$ cat src/rtl/elevator_floor_ctrl.sv
// Elevator car-motion controller: services latched floor calls, times travel and
// door dwell with internal counters, and strobes the k input of each call flip-flop.
module elevator_floor_ctrl #(
    parameter int FLOORS        = 4,
    parameter int FLOOR_W       = 2,
    parameter int TRAVEL_CYCLES = 4,
    parameter int DOOR_CYCLES   = 8
) (
    input  logic               clk,
    input  logic               rst_n,
    input  logic [FLOORS-1:0]  call_req,
    output logic [FLOORS-1:0]  call_clr_k,
    output logic               motor_up,
    output logic               motor_down,
    output logic               door_open,
    output logic [FLOOR_W-1:0] cur_floor,
    output logic               busy
);

    localparam int TCW = (TRAVEL_CYCLES > 1) ? $clog2(TRAVEL_CYCLES) : 1;
    localparam int DCW = $clog2(DOOR_CYCLES);
    localparam logic [TCW-1:0] TRAVEL_LAST = TCW'(TRAVEL_CYCLES - 1);
    localparam logic [DCW-1:0] DOOR_LAST   = DCW'(DOOR_CYCLES - 1);

    typedef enum logic [1:0] {S_IDLE, S_MOVE_UP, S_MOVE_DOWN, S_DOOR_OPEN} state_e;
    typedef enum logic {DIR_UP, DIR_DOWN} dir_e;

    function automatic logic calls_above(input logic [FLOORS-1:0] calls,
                                         input logic [FLOOR_W-1:0] floor);
        logic r;
        r = 1'b0;
        for (int i = 0; i < FLOORS; i++) begin
            if (calls[i] && (i > int'(floor))) r = 1'b1;
        end
        return r;
    endfunction

    function automatic logic calls_below(input logic [FLOORS-1:0] calls,
                                         input logic [FLOOR_W-1:0] floor);
        logic r;
        r = 1'b0;
        for (int i = 0; i < FLOORS; i++) begin
            if (calls[i] && (i < int'(floor))) r = 1'b1;
        end
        return r;
    endfunction

    function automatic logic [FLOORS-1:0] floor_onehot(input logic [FLOOR_W-1:0] floor);
        return FLOORS'(1) << floor;
    endfunction

    state_e             state_q, state_d;
    dir_e               dir_q, dir_d;
    logic [FLOOR_W-1:0] cur_floor_q, cur_floor_d;
    logic [TCW-1:0]     travel_cnt_q, travel_cnt_d;
    logic [DCW-1:0]     door_cnt_q, door_cnt_d;
    logic [FLOORS-1:0]  call_clr_k_q, call_clr_k_d;
    logic               motor_up_q, motor_up_d;
    logic               motor_down_q, motor_down_d;
    logic               door_open_q, door_open_d;
    logic               busy_q, busy_d;

    logic               here, above, below, door_first;
    logic [FLOOR_W-1:0] next_floor;

    assign here  = call_req[cur_floor_q];
    assign above = calls_above(call_req, cur_floor_q);
    assign below = calls_below(call_req, cur_floor_q);
    // A strobe is only ever high in the first cycle after (re)opening the door,
    // when the JK bank has not yet cleared the call, so that cycle ignores 'here'.
    assign door_first = |call_clr_k_q;

    always_comb begin
        state_d      = state_q;
        dir_d        = dir_q;
        cur_floor_d  = cur_floor_q;
        travel_cnt_d = travel_cnt_q;
        door_cnt_d   = door_cnt_q;
        call_clr_k_d = '0;
        next_floor   = cur_floor_q;

        case (state_q)
            S_IDLE: begin
                travel_cnt_d = '0;
                door_cnt_d   = '0;
                if (here) begin
                    state_d      = S_DOOR_OPEN;
                    call_clr_k_d = floor_onehot(cur_floor_q);
                end else if (above && below) begin
                    state_d = (dir_q == DIR_UP) ? S_MOVE_UP : S_MOVE_DOWN;
                end else if (above) begin
                    state_d = S_MOVE_UP;
                    dir_d   = DIR_UP;
                end else if (below) begin
                    state_d = S_MOVE_DOWN;
                    dir_d   = DIR_DOWN;
                end
            end
            S_MOVE_UP, S_MOVE_DOWN: begin
                if (travel_cnt_q == TRAVEL_LAST) begin
                    travel_cnt_d = '0;
                    next_floor   = (state_q == S_MOVE_UP) ? cur_floor_q + 1'b1
                                                          : cur_floor_q - 1'b1;
                    cur_floor_d  = next_floor;
                    if (call_req[next_floor]) begin
                        state_d      = S_DOOR_OPEN;
                        door_cnt_d   = '0;
                        call_clr_k_d = floor_onehot(next_floor);
                    end else if ((state_q == S_MOVE_UP) ? calls_above(call_req, next_floor)
                                                        : calls_below(call_req, next_floor)) begin
                        state_d = state_q;
                    end else begin
                        state_d = S_IDLE;
                    end
                end else begin
                    travel_cnt_d = travel_cnt_q + 1'b1;
                end
            end
            S_DOOR_OPEN: begin
                if (!door_first && here) begin
                    door_cnt_d   = '0;
                    call_clr_k_d = floor_onehot(cur_floor_q);
                end else if (door_cnt_q == DOOR_LAST) begin
                    state_d    = S_IDLE;
                    door_cnt_d = '0;
                end else begin
                    door_cnt_d = door_cnt_q + 1'b1;
                end
            end
            default: state_d = S_IDLE;
        endcase

        motor_up_d   = (state_d == S_MOVE_UP);
        motor_down_d = (state_d == S_MOVE_DOWN);
        door_open_d  = (state_d == S_DOOR_OPEN);
        busy_d       = (state_d != S_IDLE);
    end

    always_ff @(posedge clk or negedge rst_n) begin
        if (!rst_n) begin
            state_q      <= S_IDLE;
            dir_q        <= DIR_UP;
            cur_floor_q  <= '0;
            travel_cnt_q <= '0;
            door_cnt_q   <= '0;
            call_clr_k_q <= '0;
            motor_up_q   <= 1'b0;
            motor_down_q <= 1'b0;
            door_open_q  <= 1'b0;
            busy_q       <= 1'b0;
        end else begin
            state_q      <= state_d;
            dir_q        <= dir_d;
            cur_floor_q  <= cur_floor_d;
            travel_cnt_q <= travel_cnt_d;
            door_cnt_q   <= door_cnt_d;
            call_clr_k_q <= call_clr_k_d;
            motor_up_q   <= motor_up_d;
            motor_down_q <= motor_down_d;
            door_open_q  <= door_open_d;
            busy_q       <= busy_d;
        end
    end

    assign call_clr_k = call_clr_k_q;
    assign motor_up   = motor_up_q;
    assign motor_down = motor_down_q;
    assign door_open  = door_open_q;
    assign cur_floor  = cur_floor_q;
    assign busy       = busy_q;

endmodule

$ cat config.mk
export PLATFORM = ihp-sg13g2
export DESIGN_NAME = elevator_floor_ctrl
export DESIGN_NICKNAME = d
export VERILOG_FILES = /design/src/rtl/elevator_floor_ctrl.sv
export SDC_FILE = /design/constraint.sdc
export NUM_CORES = 1
export LEC_CHECK = 0
export BUFFER_PORTS_ARGS = -buffer_cell sg13g2_buf_2
export CAP_MARGIN = 20
export CORE_MARGIN = 20
export CORE_UTILIZATION = 52
export DETAILED_ROUTE_END_ITERATION = 6
export MAX_ROUTING_LAYER = Metal4
export PLACE_DENSITY = 0.87
export SLEW_MARGIN = 20
export SYNTH_ARGS = -nofsm -noshare
export SYNTH_HDL_FRONTEND = slang
export SYNTH_SLANG_ARGS = --single-unit
$ cat constraint.sdc
create_clock -name clk -period 1.3 [get_ports clk]
set_input_delay 0.13 -clock clk [delete_from_list [all_inputs] [get_ports clk]]
set_output_delay 0.13 -clock clk [all_outputs]
set_load 0.005 [all_outputs]
$ cat ihp-sg13g2_excerpts/config.mk
# From ihp-sg13g2/config.mk (excerpt)
# A value set with ?= is a default, which the design's own settings replace.
export DONT_USE_CELLS += \
sg13g2_lgcp_1 \
sg13g2_sighold \
sg13g2_slgcp_1 \
sg13g2_dfrbp_2
export MIN_ROUTING_LAYER    ?= Metal2
export MAX_ROUTING_LAYER    ?= Metal5
$ cat ihp-sg13g2_excerpts/tech.lef
# From ihp-sg13g2/lef/sg13g2_tech.lef (excerpt)
LAYER Metal2
  TYPE ROUTING ;
  DIRECTION VERTICAL ;
  PITCH 0.48 ;
  WIDTH 0.20 ;
END Metal2
LAYER Metal3
  TYPE ROUTING ;
  DIRECTION HORIZONTAL ;
  PITCH 0.42 ;
  WIDTH 0.20 ;
END Metal3
LAYER Metal4
  TYPE ROUTING ;
  DIRECTION VERTICAL ;
  PITCH 0.48 ;
  WIDTH 0.20 ;
END Metal4
LAYER Metal5
  TYPE ROUTING ;
  DIRECTION HORIZONTAL ;
  PITCH 0.42 ;
  WIDTH 0.20 ;
END Metal5
# From ihp-sg13g2/lef/sg13g2_stdcell.lef (excerpt)
SITE CoreSite
  CLASS CORE ;
  SIZE 0.48 BY 3.78 ;
END CoreSite
$ cat ihp-sg13g2_excerpts/setRC.tcl
# From ihp-sg13g2/setRC.tcl (excerpt)
# Resistance in kohm and capacitance in pF, per um of wire. Final timing uses extracted values instead.
set_layer_rc -layer Metal2 -resistance 2.53519E-03 -capacitance 1.69121E-04
set_layer_rc -layer Metal3 -resistance 1.54329E-03 -capacitance 1.82832E-04
set_layer_rc -layer Metal4 -resistance 6.31424E-04 -capacitance 1.66454E-04
set_layer_rc -layer Metal5 -resistance 6.84051E-04 -capacitance 8.57431E-05
set_wire_rc -signal -resistance 2.07259E-03 -capacitance 1.73072E-04
set_wire_rc -clock -resistance 2.48603E-03 -capacitance 1.44812E-04
$ cat ihp-sg13g2_excerpts/cells.lib
/* Excerpt of the cell library that the flow read, with its values unchanged. Cells: for some kinds
   of gate, the type with the most total area after synthesis of run 1. Some cells of the worst
   setup path after layout of run 1 are included. Delay tables are given for some arcs of that path,
   cut to the rows and columns near its slews and loads. Where several tables fit an arc's edges,
   the slowest sets its delay; tables that set no delay on this path are left out. Everything else
   is left out. */
/* ihp-sg13g2/lib/sg13g2_stdcell_typ_1p20V_25C.lib */
library (sg13g2_stdcell_typ_1p20V_25C) {
  delay_model : table_lookup;
  capacitive_load_unit (1,pf);
  leakage_power_unit : "1pW";
  time_unit : "1ns";
  voltage_unit : "1V";
  nom_temperature : 25;
  nom_voltage : 1.2;
  operating_conditions (sg13g2_stdcell_typ_1p20V_25C) {
    process : 1;
    temperature : 25;
    voltage : 1.2;
  }
  lu_table_template (TIMING_DELAY_7x7ds1) {
    variable_1 : input_net_transition;
    variable_2 : total_output_net_capacitance;
  }
  cell (sg13g2_a21oi_1) {
    area : 9.072;
    cell_leakage_power : 114.477;
    pin (Y) {
      direction : "output";
      function : "!((A1*A2)+B1)";
      max_capacitance : 0.3;
    }
    pin (A1) {
      direction : "input";
      capacitance : 0.00301392;
    }
    pin (A2) {
      direction : "input";
      capacitance : 0.00304949;
    }
    pin (B1) {
      direction : "input";
      capacitance : 0.00287829;
    }
  }
  cell (sg13g2_dfrbpq_1) {
    area : 48.9888;
    cell_leakage_power : 510.516;
    pin (Q) {
      direction : "output";
      function : "IQ";
      max_capacitance : 0.3;
    }
    pin (CLK) {
      direction : "input";
      capacitance : 0.00276968;
    }
    pin (D) {
      direction : "input";
      capacitance : 0.00141962;
    }
    pin (RESET_B) {
      direction : "input";
      capacitance : 0.00508666;
    }
    ff (IQ,IQN) {
      clear : "RESET_B'";
      clocked_on : "CLK";
      next_state : "D";
    }
  }
  cell (sg13g2_dfrbpq_2) {
    area : 50.8032;
    pin (Q) {
      direction : "output";
      function : "IQ";
      max_capacitance : 0.6;
      timing () {
        related_pin : "CLK";
        timing_sense : non_unate;
        timing_type : rising_edge;
        cell_fall (TIMING_DELAY_7x7ds1) {
          index_1 ("0.0186, 0.0966");
          index_2 ("0.001, 0.0468");
          values ( \
            "0.166796, 0.229169", \
            "0.204373, 0.266674" \
          );
        }
      }
    }
    pin (CLK) {
      direction : "input";
      capacitance : 0.00277906;
    }
    pin (D) {
      direction : "input";
      capacitance : 0.00142328;
    }
    pin (RESET_B) {
      direction : "input";
      capacitance : 0.00513072;
    }
    ff (IQ,IQN) {
      clear : "RESET_B'";
      clocked_on : "CLK";
      next_state : "D";
    }
  }
  cell (sg13g2_mux4_1) {
    area : 38.1024;
    pin (X) {
      direction : "output";
      function : "(A0*(!S0*!S1))+(A1*(S0*!S1))+(A2*(!S0*S1))+(A3*(S0*S1))";
      max_capacitance : 0.3;
      timing () {
        related_pin : "S0";
        timing_sense : negative_unate;
        timing_type : combinational;
        when : "(A2 * !A3 * S1)";
        cell_fall (TIMING_DELAY_7x7ds1) {
          index_1 ("0.0966, 0.174");
          index_2 ("0.001, 0.0234");
          values ( \
            "0.234428, 0.315231", \
            "0.259685, 0.3404" \
          );
        }
      }
    }
    pin (A0) {
      direction : "input";
      capacitance : 0.0027824;
    }
    pin (A1) {
      direction : "input";
      capacitance : 0.00275974;
    }
    pin (A2) {
      direction : "input";
      capacitance : 0.00278105;
    }
    pin (A3) {
      direction : "input";
      capacitance : 0.00284281;
    }
    pin (S0) {
      direction : "input";
      capacitance : 0.00824878;
    }
    pin (S1) {
      direction : "input";
      capacitance : 0.00501805;
    }
  }
  cell (sg13g2_nand2b_2) {
    area : 14.5152;
    pin (Y) {
      direction : "output";
      function : "!(!A_N*B)";
      max_capacitance : 0.6;
      timing () {
        related_pin : "A_N";
        timing_sense : positive_unate;
        timing_type : combinational;
        cell_fall (TIMING_DELAY_7x7ds1) {
          index_1 ("0.0186, 0.0966, 0.174");
          index_2 ("0.001, 0.0468, 0.078");
          values ( \
            "0.0842136, 0.188233, 0.254974", \
            "0.122387, 0.226631, 0.293458", \
            "0.148539, 0.254066, 0.320917" \
          );
        }
      }
    }
    pin (A_N) {
      direction : "input";
      capacitance : 0.00219968;
    }
    pin (B) {
      direction : "input";
      capacitance : 0.00561566;
    }
  }
  cell (sg13g2_nor2_1) {
    area : 7.2576;
    cell_leakage_power : 82.9235;
    pin (Y) {
      direction : "output";
      function : "!(A+B)";
      max_capacitance : 0.3;
    }
    pin (A) {
      direction : "input";
      capacitance : 0.00304068;
    }
    pin (B) {
      direction : "input";
      capacitance : 0.00291906;
    }
  }
  cell (sg13g2_nor4_2) {
    area : 21.7728;
    pin (Y) {
      direction : "output";
      function : "!(A+B+C+D)";
      max_capacitance : 0.6;
      timing () {
        related_pin : "A";
        timing_sense : negative_unate;
        timing_type : combinational;
        cell_rise (TIMING_DELAY_7x7ds1) {
          index_1 ("0.0186, 0.0966");
          index_2 ("0.001, 0.0468");
          values ( \
            "0.111204, 0.386114", \
            "0.13666, 0.41212" \
          );
        }
      }
    }
    pin (A) {
      direction : "input";
      capacitance : 0.00575888;
    }
    pin (B) {
      direction : "input";
      capacitance : 0.00571716;
    }
    pin (C) {
      direction : "input";
      capacitance : 0.00567206;
    }
    pin (D) {
      direction : "input";
      capacitance : 0.00553397;
    }
  }
  cell (sg13g2_o21ai_1) {
    area : 9.072;
    cell_leakage_power : 126.64;
    pin (Y) {
      direction : "output";
      function : "!((A1+A2)*B1)";
      max_capacitance : 0.3;
    }
    pin (A1) {
      direction : "input";
      capacitance : 0.00337155;
    }
    pin (A2) {
      direction : "input";
      capacitance : 0.0033406;
    }
    pin (B1) {
      direction : "input";
      capacitance : 0.00320963;
    }
  }
  cell (sg13g2_or2_1) {
    area : 9.072;
    pin (X) {
      direction : "output";
      function : "(A+B)";
      max_capacitance : 0.3;
      timing () {
        related_pin : "B";
        timing_sense : positive_unate;
        timing_type : combinational;
        cell_fall (TIMING_DELAY_7x7ds1) {
          index_1 ("0.0186, 0.0966");
          index_2 ("0.001, 0.0234, 0.039");
          values ( \
            "0.0860163, 0.150795, 0.186651", \
            "0.117977, 0.183621, 0.219802" \
          );
        }
      }
    }
    pin (A) {
      direction : "input";
      capacitance : 0.00246875;
    }
    pin (B) {
      direction : "input";
      capacitance : 0.00229712;
    }
  }
  cell (sg13g2_xnor2_1) {
    area : 14.5152;
    pin (Y) {
      direction : "output";
      function : "!(A^B)";
      max_capacitance : 0.3;
      timing () {
        related_pin : "A";
        timing_sense : non_unate;
        timing_type : combinational;
        cell_rise (TIMING_DELAY_7x7ds1) {
          index_1 ("0.0186, 0.0966");
          index_2 ("0.001, 0.0234, 0.039");
          values ( \
            "0.0543961, 0.186415, 0.276347", \
            "0.0819378, 0.218583, 0.308879" \
          );
        }
      }
    }
    pin (A) {
      direction : "input";
      capacitance : 0.00562179;
    }
    pin (B) {
      direction : "input";
      capacitance : 0.00508831;
    }
  }
}
After elaboration in Yosys (flattened, before gate mapping). Cells that the tools add are included. Widths: inputs -> output; s select.

Register bits: 18. Input bits: 6. Output and inout port bits: 10.

Add/sub/neg operators: 4. Magnitude comparators: 14. Eq/ne operators: 10. Shift operators: 2. Mux-type cells: 49. Bitwise gates (word level): 2. Reduce and logical (&&, ||, !) cells: 24.

Operators with widths (count): $mux 2 (12); $mux 1 (23); $mux 4 (4); $logic_and 1x1->1 (14); $mux 3 (4); $pmux 4 s3 (1); $eq 2x2->1 const B (5); $pmux 3 s3 (1); $gt 2x2->1 const A (4); $lt 1x2->1 const A (4); $shl 1x2->4 const A (2); $lt 2x3->1 const B (2); $pmux 2 s3 (1); $reduce_bool 2->1 (3); $add 2x1->2 const B (2); $bmux 1 s2 (2); $eq 2x1->1 const B (2); $gt 1x2->1 const A (2); $lt 2x2->1 const A (2); $ne 2x2->1 const B (2); $pmux 2 s2 (1); $reduce_and 2->1 (2); $reduce_and 4->1 (1); $reduce_or 4->1 (1); other kinds (7) (8).

Logic depth before layout (Yosys ltp). Gate-level depths: netlist of run 1.

Word-level depth: 16. Mapped depth: 8. Mapped depth without buffers: 7.

Least setup slack after synthesis of run 1. No wires, ideal clock.

Path type: register to register. From: reg state_q[0]. To: reg busy_q (netlist: busy). Setup time: 0.119 ns. Data arrival time: 1.140 ns. Required time: 1.181 ns. Setup slack: 0.041 ns. Cell stages (with the launch flop): 9. Path buffers: 1. Period minus slack after synthesis: 1.259 ns. Cells stage by stage: dfrbpq_1 -> buf_8 -> nand2b_2 -> xnor2_1 -> mux4_1 -> and2_1 -> nor4_2 -> inv_2 -> or2_1.

Longest elaborated chain between the ends: 16. Elaborated cells on any way between the ends: 44. Classes of those cells: 6 x order compare; 3 x eq/ne; 26 x mux; 9 x reduce/logical.

Ends and longest elaborated chain: from (decl) (RTL line 52) `state_e state_q, state_d;`; from (signal assigned) (RTL line 152) `state_q <= state_d;`; $eq 2x1->1 (RTL line 82, 102, 109); $mux 2 (RTL line 102) `next_floor = (state_q == S_MOVE_UP) ? cur_floor_q + 1'b1`; $lt 1x2->1 or $gt 1x2->1 (tied branches) (RTL line 43, 33); $logic_and 1x1->1 (on tied branches) (RTL line 43, 33); $mux 1 (on tied branches) (3 in series) (RTL line 43, 33); $mux 1 (RTL line 105) `if (call_req[next_floor]) begin`; $mux 1 (RTL line 100) `if (travel_cnt_q == TRAVEL_LAST) begin`; $mux 1 (RTL line 82) `case (state_q)`; $mux 1 (RTL line 109) `end else if ((state_q == S_MOVE_UP) ? calls_above(call_req, next_floor)`; $mux 2 (RTL line 109); $mux 2 (RTL line 105); $mux 2 (RTL line 100); $pmux 2 s3 * (RTL line 82); named net state_d[0] (RTL line 52); $reduce_bool 2->1 * (RTL line 136) `busy_d = (state_d != S_IDLE);`; named net busy_d (RTL line 61) `logic busy_q, busy_d;`; to (signal assigned) (RTL line 161) `busy_q <= busy_d;`; to (decl) (RTL line 61).

The timed path passes the listed nets; every way through them passes the cells marked *. The select of a mux whose other input is x is not followed. A chain may end at the register's enable or synchronous reset.

Final worst setup path of run 1.
From: reg state_q[1]. To: reg busy_q (netlist: busy).

Same word-level chain as after synthesis.

Cells and area after synthesis of run 1, for the excerpt's cell types.
Cells by type: dfrbpq_1 (count 18, area of all instances 881.8 um2); o21ai_1 (count 15, area of all instances 136.1 um2); a21oi_1 (count 12, area of all instances 108.9 um2); nor2_1 (count 14, area of all instances 101.6 um2); mux4_1 (count 2, area of all instances 76.2 um2); xnor2_1 (count 3, area of all instances 43.5 um2); or2_1 (count 4, area of all instances 36.3 um2); nor4_2 (count 1, area of all instances 21.8 um2); nand2b_2 (count 1, area of all instances 14.5 um2); other types (18) (count 62, area of all instances 629.5 um2); all cells (count 132, area of all instances 2050.2 um2).

Cell delays on the worst setup path of the routed design of run 1. Extracted parasitics: loads include the wires, and delays are computed at the effective capacitance, not at the whole load.

Path type: register to register. Launch clock arrival: 0.1835 ns.

Arcs: dfrbpq_2 (timing arc CLK->Q, edges rise->fall, input wire delay 0.0000 ns, input slew 0.0533 ns, output load 0.0098 pF, cell delay 0.1954 ns); nand2b_2 (timing arc A_N->Y, edges fall->fall, input wire delay 0.0001 ns, input slew 0.0288 ns, output load 0.0117 pF, cell delay 0.1135 ns); xnor2_1 (timing arc A->Y, edges fall->rise, input wire delay 0.0002 ns, input slew 0.0531 ns, output load 0.0136 pF, cell delay 0.1419 ns); mux4_1 (timing arc S0->X, edges rise->fall, input wire delay 0.0001 ns, input slew 0.1419 ns, output load 0.0120 pF, cell delay 0.2887 ns); and2_1 (timing arc A->X, edges fall->fall, input wire delay 0.0001 ns, input slew 0.0658 ns, output load 0.0085 pF, cell delay 0.0956 ns); nor4_2 (timing arc A->Y, edges fall->rise, input wire delay 0.0001 ns, input slew 0.0366 ns, output load 0.0154 pF, cell delay 0.2035 ns); inv_2 (timing arc A->Y, edges rise->fall, input wire delay 0.0002 ns, input slew 0.1877 ns, output load 0.0067 pF, cell delay 0.0579 ns); or2_1 (timing arc B->X, edges fall->fall, input wire delay 0.0000 ns, input slew 0.0414 ns, output load 0.0017 pF, cell delay 0.0973 ns).

Data arrival time: 1.3783 ns. Required time: 1.3779 ns. Setup slack: -0.0004 ns.

==> impl_metrics.py, run 1 <==
metrics = {
    "outcome": {
        "outcome": "finished with violations",
        "violations": "negative setup slack",
    },
    "critical_path": {
        "cp_num_cells": 7,
        "endpoint_kind": "register",
        "ff2ff_setup_slack_ns": -0.0004,
        "cp_max_fo": 3,
        "crit_type": "register to register",
        "r2r.worst_path.cells": 7,
        "cp_top_family": "simple AND/OR/NAND/NOR gates",
        "cp.required_ns": 1.38,
        "worstPathArrival_ns": 1.38,
        "startpoint_type": "register",
        "slowest_stage": "mux4_1",
        "critPathMaxStageDelay_ns": 0.29,
        "path_cells": "nand2b_2, xnor2_1, mux4_1, and2_1, nor4_2, inv_2, or2_1",
        "cp.buffers_inverters": 1,
    },
    "power": {
        "peakVddDrop_v": 0.00752,
        "power_frac_clock": 0.079,
        "pwr_density_cell_nw_per_um2": 1100,
        "leakage_nw": 87.3,
        "swShare": 0.333,
        "internal-power_mw": 1.72,
        "power_switching_mw": 0.858,
        "power_frac_seq": 0.450,
        "power.total_mw": 2.57,
        "combPwrFrac": 0.472,
    },
    "timing": {
        "fin_skew_ns": 0.00816,
        "drv_fanout": 0,
        "fin_crit_sh": 1.00,
        "worstMarginPinSlew_ns": 0.235,
        "rsz0062_at_grt": "yes",
        "period_needed_ns": 1.30,
        "setup_viol_count_final": 1,
        "whs_ns": 0.144,
        "worst_slack_ns": -0.000371,
        "fmaxAchievable_mhz": 769,
        "finalHoldViolations": 0,
        "slew_headroom": 0.906,
        "final_max_slew_viol_count": 0,
    },
    "logic_synthesis": {
        "yosysSeqAreaShare": 0.430,
        "synth_area_leaders": "dfrbpq_1 (43%), o21ai_1 (6.6%), a21oi_1 (5.3%), nor2_1 (5.0%), mux4_1 (3.7%)",
        "netlist_instances": 132,
        "synth.top_cell.area_share": 0.430,
        "synth.avg_cell_area_um2": 15.5,
        "syn_nets": 138,
        "synth_seq_cells": 18,
        "yosysTopAreaCell": "dfrbpq_1",
        "yosysWarnings": 1,
        "ys_types": 27,
        "syn-cell-area_um2": 2050,
    },
    "routing": {
        "routed-via-count": 1108,
        "vias_per_cell": 6.52,
        "ant_nets": 0,
        "wl_metal3_mm": 1.62,
        "metal4_length_um": 290,
        "firstDrtPassIters": 4,
        "drt-metal2-wl_mm": 1.98,
        "drc_errors": 0,
        "drt_iter0_markers": 94,
        "wl_per_cell_um": 22.9,
        "top_layer_used": "Metal4",
        "routed_wl_mm": 3.89,
    },
    "grt": {
        "gr-usage-all-layers": 0.0729,
        "grt_max_degree": 9,
        "grt_pass1_wl_mm": 6.25,
        "antenna_found_initial": 0,
        "gr-total-overflow": 0,
        "grt_pass1_vias": 1071,
    },
    "place": {
        "portBuffers": 15,
        "globalplace.congestion": 0.590,
        "dp_hpwl_mm": 3.01,
        "placed_cell_area_um2": 2220,
    },
    "floorplan": {
        "dieHeight_um": 103,
        "die_width_um": 103,
        "dieArea_um2": 10600,
        "io_pins": 16,
        "core-area_um2": 3540,
        "tap_cells": 0,
        "start_util": 0.579,
        "rows": 15,
    },
    "cells_and_area": {
        "multi_input_area_um2": 1050,
        "drive_gt1_frac": 0.171,
        "seq_area_um2": 887,
        "synthToLayoutAreaGrowth_pct": 13.7,
        "diodes": 0,
        "fillers": 178,
        "fin_nets": 176,
        "finalInstanceArea_um2": 2330,
    },
    "clocking": {
        "htreeDepth": 2,
        "path_clk_slew_ns": 0.05,
        "clock-sinks": 18,
        "cts_tree": "built",
        "root_buffer": "buf_2",
        "cts_hold_buf": 0,
        "cts_buffer_depth": 2,
        "cts_buffers": 5,
        "insertion_delay_ns": 0.19,
    },
    "min_path": {
        "hold_class": "primary input to asynchronous set/reset pin",
    },
    "flow_run": {
        "maxCapViolations": 0,
    },
}
-- power groups by stage --
stage,combinational [mW],sequential (mW),clock (mW)
after detailed placement,1.15,1.17,0
after global routing,1.34,1.17,0.227
final,1.21,1.16,0.202
after global placement,1.10,1.16,0
after CTS,1.19,1.15,0.206
after floorplan,0.890,1.12,0
-- state kept, by name, summed over array words and instances, names as in the netlist --
register and cells:
cur_floor 2, door_open 1, dir_q 1, busy 1, motor_up 1, call_clr_k 4
state_q 2, travel_cnt_q 2, door_cnt_q 3, motor_down 1
-- timing repair --
action,CTS,global route
gates resized for setup,2,2
endpoints found under the hold margin,0,0
setup buffers,4,2
pin swaps,2,3
endpoints found under the setup margin,2,6
-- routing by layer --
metal   vias to the layer above  global-route usage
Metal2                      509               0.139
Metal4                        0             0.00137
Metal3                       54              0.0773
Metal1                      545                   -
Metal5                        -                   -
-- layout by cell type (no fill, tap or decap), types with 3 or more instances in the layout --
cell type and n:
buf_1 21, nand3_1 6, buf_2 22, inv_1 7, and2_1 7, dfrbpq_2 3, a21o_1 6, nor2b_1 3
nand2_1 8, xnor2_1 3, o21ai_1 15, nand2b_1 5, a221oi_1 3, a21oi_1 12, nor2_1 14, dfrbpq_1 15
or2_1 4
-- through the flow --
step	util	worst slack (ns)	std cells	TNS [ns]
finish	0.659	-0.000371	170	-0.000371
global route	0.659	-0.0541	170	-0.175
CTS	0.654	0.00144	168	0
detailed placement	0.628	-0.0137	157	-0.0137
global placement	0.628	0.0557	157	0
floorplan	-	0.0407	132	0
-- final timing paths --
check / from / end
hold / removal: rst_n / state_q[0]
setup reg to reg: state_q[1] / busy
hold reg to reg: travel_cnt_q[1] / travel_cnt_q[1]
min in group clk: call_req[1] / call_clr_k[1]
max in group asynchronous: rst_n / cur_floor[1]
setup / recovery: state_q[1] / busy
-- Yosys cell counts --
cell,n
and2_1,7
xnor2_1,3
nand2b_1,5
nand3_1,6
mux2_1,2
mux4_1,2
nor4_1,1
xor2_1,1
buf_2,4
dfrbpq_1,18
nor2_1,14
buf_8,2
or2_1,4
nor2b_1,4
buf_1,1
a21o_1,6
inv_1,5
a22oi_1,2
nand3b_1,2
nand2b_2,1
inv_2,1
a21oi_1,12
a221oi_1,3
nand2_1,8
nor4_2,1
o21ai_1,15
nor3_1,2
-- kinds of logic after synthesis --
family,after synthesis,share of synthesized area
AOI/OAI and AO/OA,38,0.188
xor gates and xnor gates,4,0.0283
buffers and inverters,13,0.0611
DFF,18,0.430
muxes,4,0.0549
and+or+nand+nor,55,0.237
-- area by class of cell --
class                           instances  area share
Inverter                                6      0.0148
Multi-Input combinational cell        101       0.449
Clock buffer                            5      0.0195
Sequential cell                        18       0.381
Clock inverter                          2     0.00467
Timing Repair Buffer                   38       0.132
No activity file was read; power rests on OpenSTA's default activity.
==> run 2: changes to the inputs <==
Settings changed: SKIP_CTS_REPAIR_TIMING from default to 1.
==> impl_metrics.py, run 2 (same netlist as run 1, synthesis figures left out) <==
metrics = {
    "timing": {
        "fmaxAchievable_mhz": 753,
        "fin_crit_sh": 1.02,
        "final_max_slew_viol_count": 0,
        "period_needed_ns": 1.33,
        "setup_viol_count_final": 2,
        "worstMarginPinSlew_ns": 0.235,
        "worst_slack_ns": -0.0274,
        "fin_skew_ns": 0.00823,
        "drv_fanout": 0,
        "finalHoldViolations": 0,
        "rsz0062_at_grt": "yes",
        "slew_headroom": 0.906,
    },
    "routing": {
        "routed_wl_mm": 3.87,
        "routed-via-count": 1108,
        "wl_per_cell_um": 22.6,
        "drt_iter0_markers": 83,
        "drt-metal2-wl_mm": 1.98,
        "metal4_length_um": 264,
        "firstDrtPassIters": 4,
        "wl_metal3_mm": 1.63,
        "vias_per_cell": 6.48,
        "drc_errors": 0,
        "ant_nets": 0,
    },
    "power": {
        "power.total_mw": 2.58,
        "leakage_nw": 86.1,
        "pwr_density_cell_nw_per_um2": 1110,
        "peakVddDrop_v": 0.00790,
    },
    "cells_and_area": {
        "synthToLayoutAreaGrowth_pct": 13.9,
        "final_cell_mix": "buf_2 (22), buf_1 (22), o21ai_1 (15), dfrbpq_1 (15), nor2_1 (14)",
        "multi_input_area_um2": 1040,
        "largest_register_ffs": 4,
        "fillers": 184,
        "fin_nets": 177,
        "drive_gt1_frac": 0.164,
        "stdcell_count": 171,
        "diodes": 0,
        "seq_area_um2": 887,
    },
    "critical_path": {
        "path_cells": "nand2b_2, xnor2_1, mux4_1, and2_1, nor4_2, inv_2, or2_1",
        "r2r-start": "state_q[1]",
        "endpoint_kind": "register",
        "crit_type": "register to register",
        "r2r.worst_path.cells": 7,
        "slowest_stage": "mux4_1",
        "critPathMaxStageDelay_ns": 0.29,
        "cp_max_fo": 4,
        "worstPathArrival_ns": 1.40,
        "cp.buffers_inverters": 1,
        "cp_top_family": "simple AND/OR/NAND/NOR gates",
        "startpoint_type": "register",
        "cp.required_ns": 1.37,
        "regToRegEndpoint": "busy",
        "ff2ff_setup_slack_ns": -0.03,
    },
    "min_path": {
        "hold_class": "primary input to asynchronous set/reset pin",
    },
    "floorplan": {
        "start_util": 0.579,
        "die_width_um": 103,
        "tap_cells": 0,
        "rows": 15,
        "core-area_um2": 3540,
        "dieHeight_um": 103,
        "dieArea_um2": 10600,
        "io_pins": 16,
    },
    "clocking": {
        "cts_buffers": 5,
        "path_clk_slew_ns": 0.05,
        "insertion_delay_ns": 0.19,
        "root_buffer": "buf_2",
        "cts_tree": "built",
        "htreeDepth": 2,
        "cts_buffer_depth": 2,
        "clock-sinks": 18,
    },
    "outcome": {
        "outcome": "finished with violations",
        "violations": "negative setup slack",
    },
    "flow_run": {
        "maxCapViolations": 0,
    },
    "grt": {
        "gr-total-overflow": 0,
        "gr-usage-all-layers": 0.0722,
        "antenna_found_initial": 0,
        "grt_max_degree": 9,
        "grt_pass1_wl_mm": 6.19,
        "grt_pass1_vias": 1068,
    },
    "place": {
        "portBuffers": 15,
        "placed_cells": 157,
        "globalplace.congestion": 0.590,
        "dp_hpwl_mm": 3.01,
    },
}
## run 2: changes by cell type in the layout (fill, tap and decap cells not counted)
cell,delta
buf_1,+1
nor2b_1,+1
nor2b_2,-1
## run 2: final cells by class
type                            instances  share of cell area
Multi-Input combinational cell        101               0.447
Sequential cell                        18               0.380
Timing Repair Buffer                   39               0.134
Clock buffer                            5              0.0194
Inverter                                6              0.0148
Clock inverter                          2             0.00466
## run 2: worst max path at each step
| stage | start | end | slack [ns] | depth (start not counted) |
|---|---|---|---|---|
| after floorplan | state_q[0] | busy | 0.04 | 8 |
| after global placement | state_q[1] | busy | 0.06 | 7 |
| after detailed placement | state_q[1] | busy | -0.01 | 7 |
| after CTS | state_q[1] | busy | -0.03 | 7 |
| after global routing | state_q[1] | motor_up | -0.08 | 7 |
| final | state_q[1] | busy | -0.03 | 7 |
## run 2: metal layers
| layer | GRT usage | share of wire | vias up |
|---|---|---|---|
| Metal4 | 0.00137 | 0.068 | 0 |
| Metal5 | - | 0 | - |
| Metal3 | 0.0773 | 0.42 | 50 |
| Metal1 | - | - | 547 |
| Metal2 | 0.136 | 0.51 | 511 |
## run 2: report_power, final
part,internal [mW],total (mW),switching (mW)
Combinational,0.587,1.22,0.638
Sequential,1.05,1.16,0.107
Clock,0.0810,0.201,0.120
Total,1.72,2.58,0.864
## run 2: per-stage QoR
step	hold WS, ns	setup slack [ns]	area (um2)	setup TNS (ns)	util
2_1_floorplan	0.217	0.0407	2050	0	-
3_3_place_gp	0.287	0.0557	2220	0	0.628
3_5_place_dp	0.302	-0.0137	2220	-0.0137	0.628
4_1_cts	0.136	-0.0323	2280	-0.0344	0.644
5_1_grt	0.130	-0.0771	2340	-0.264	0.660
6_report	0.147	-0.0274	2340	-0.0475	0.660
## run 2: worst register-to-register path, stage by stage, from the launching register on
cell,delay [ns]
dfrbpq_2,0.20
nand2b_2,0.12
xnor2_1,0.16
mux4_1,0.29
and2_1,0.09
nor4_2,0.20
inv_2,0.06
or2_1,0.10
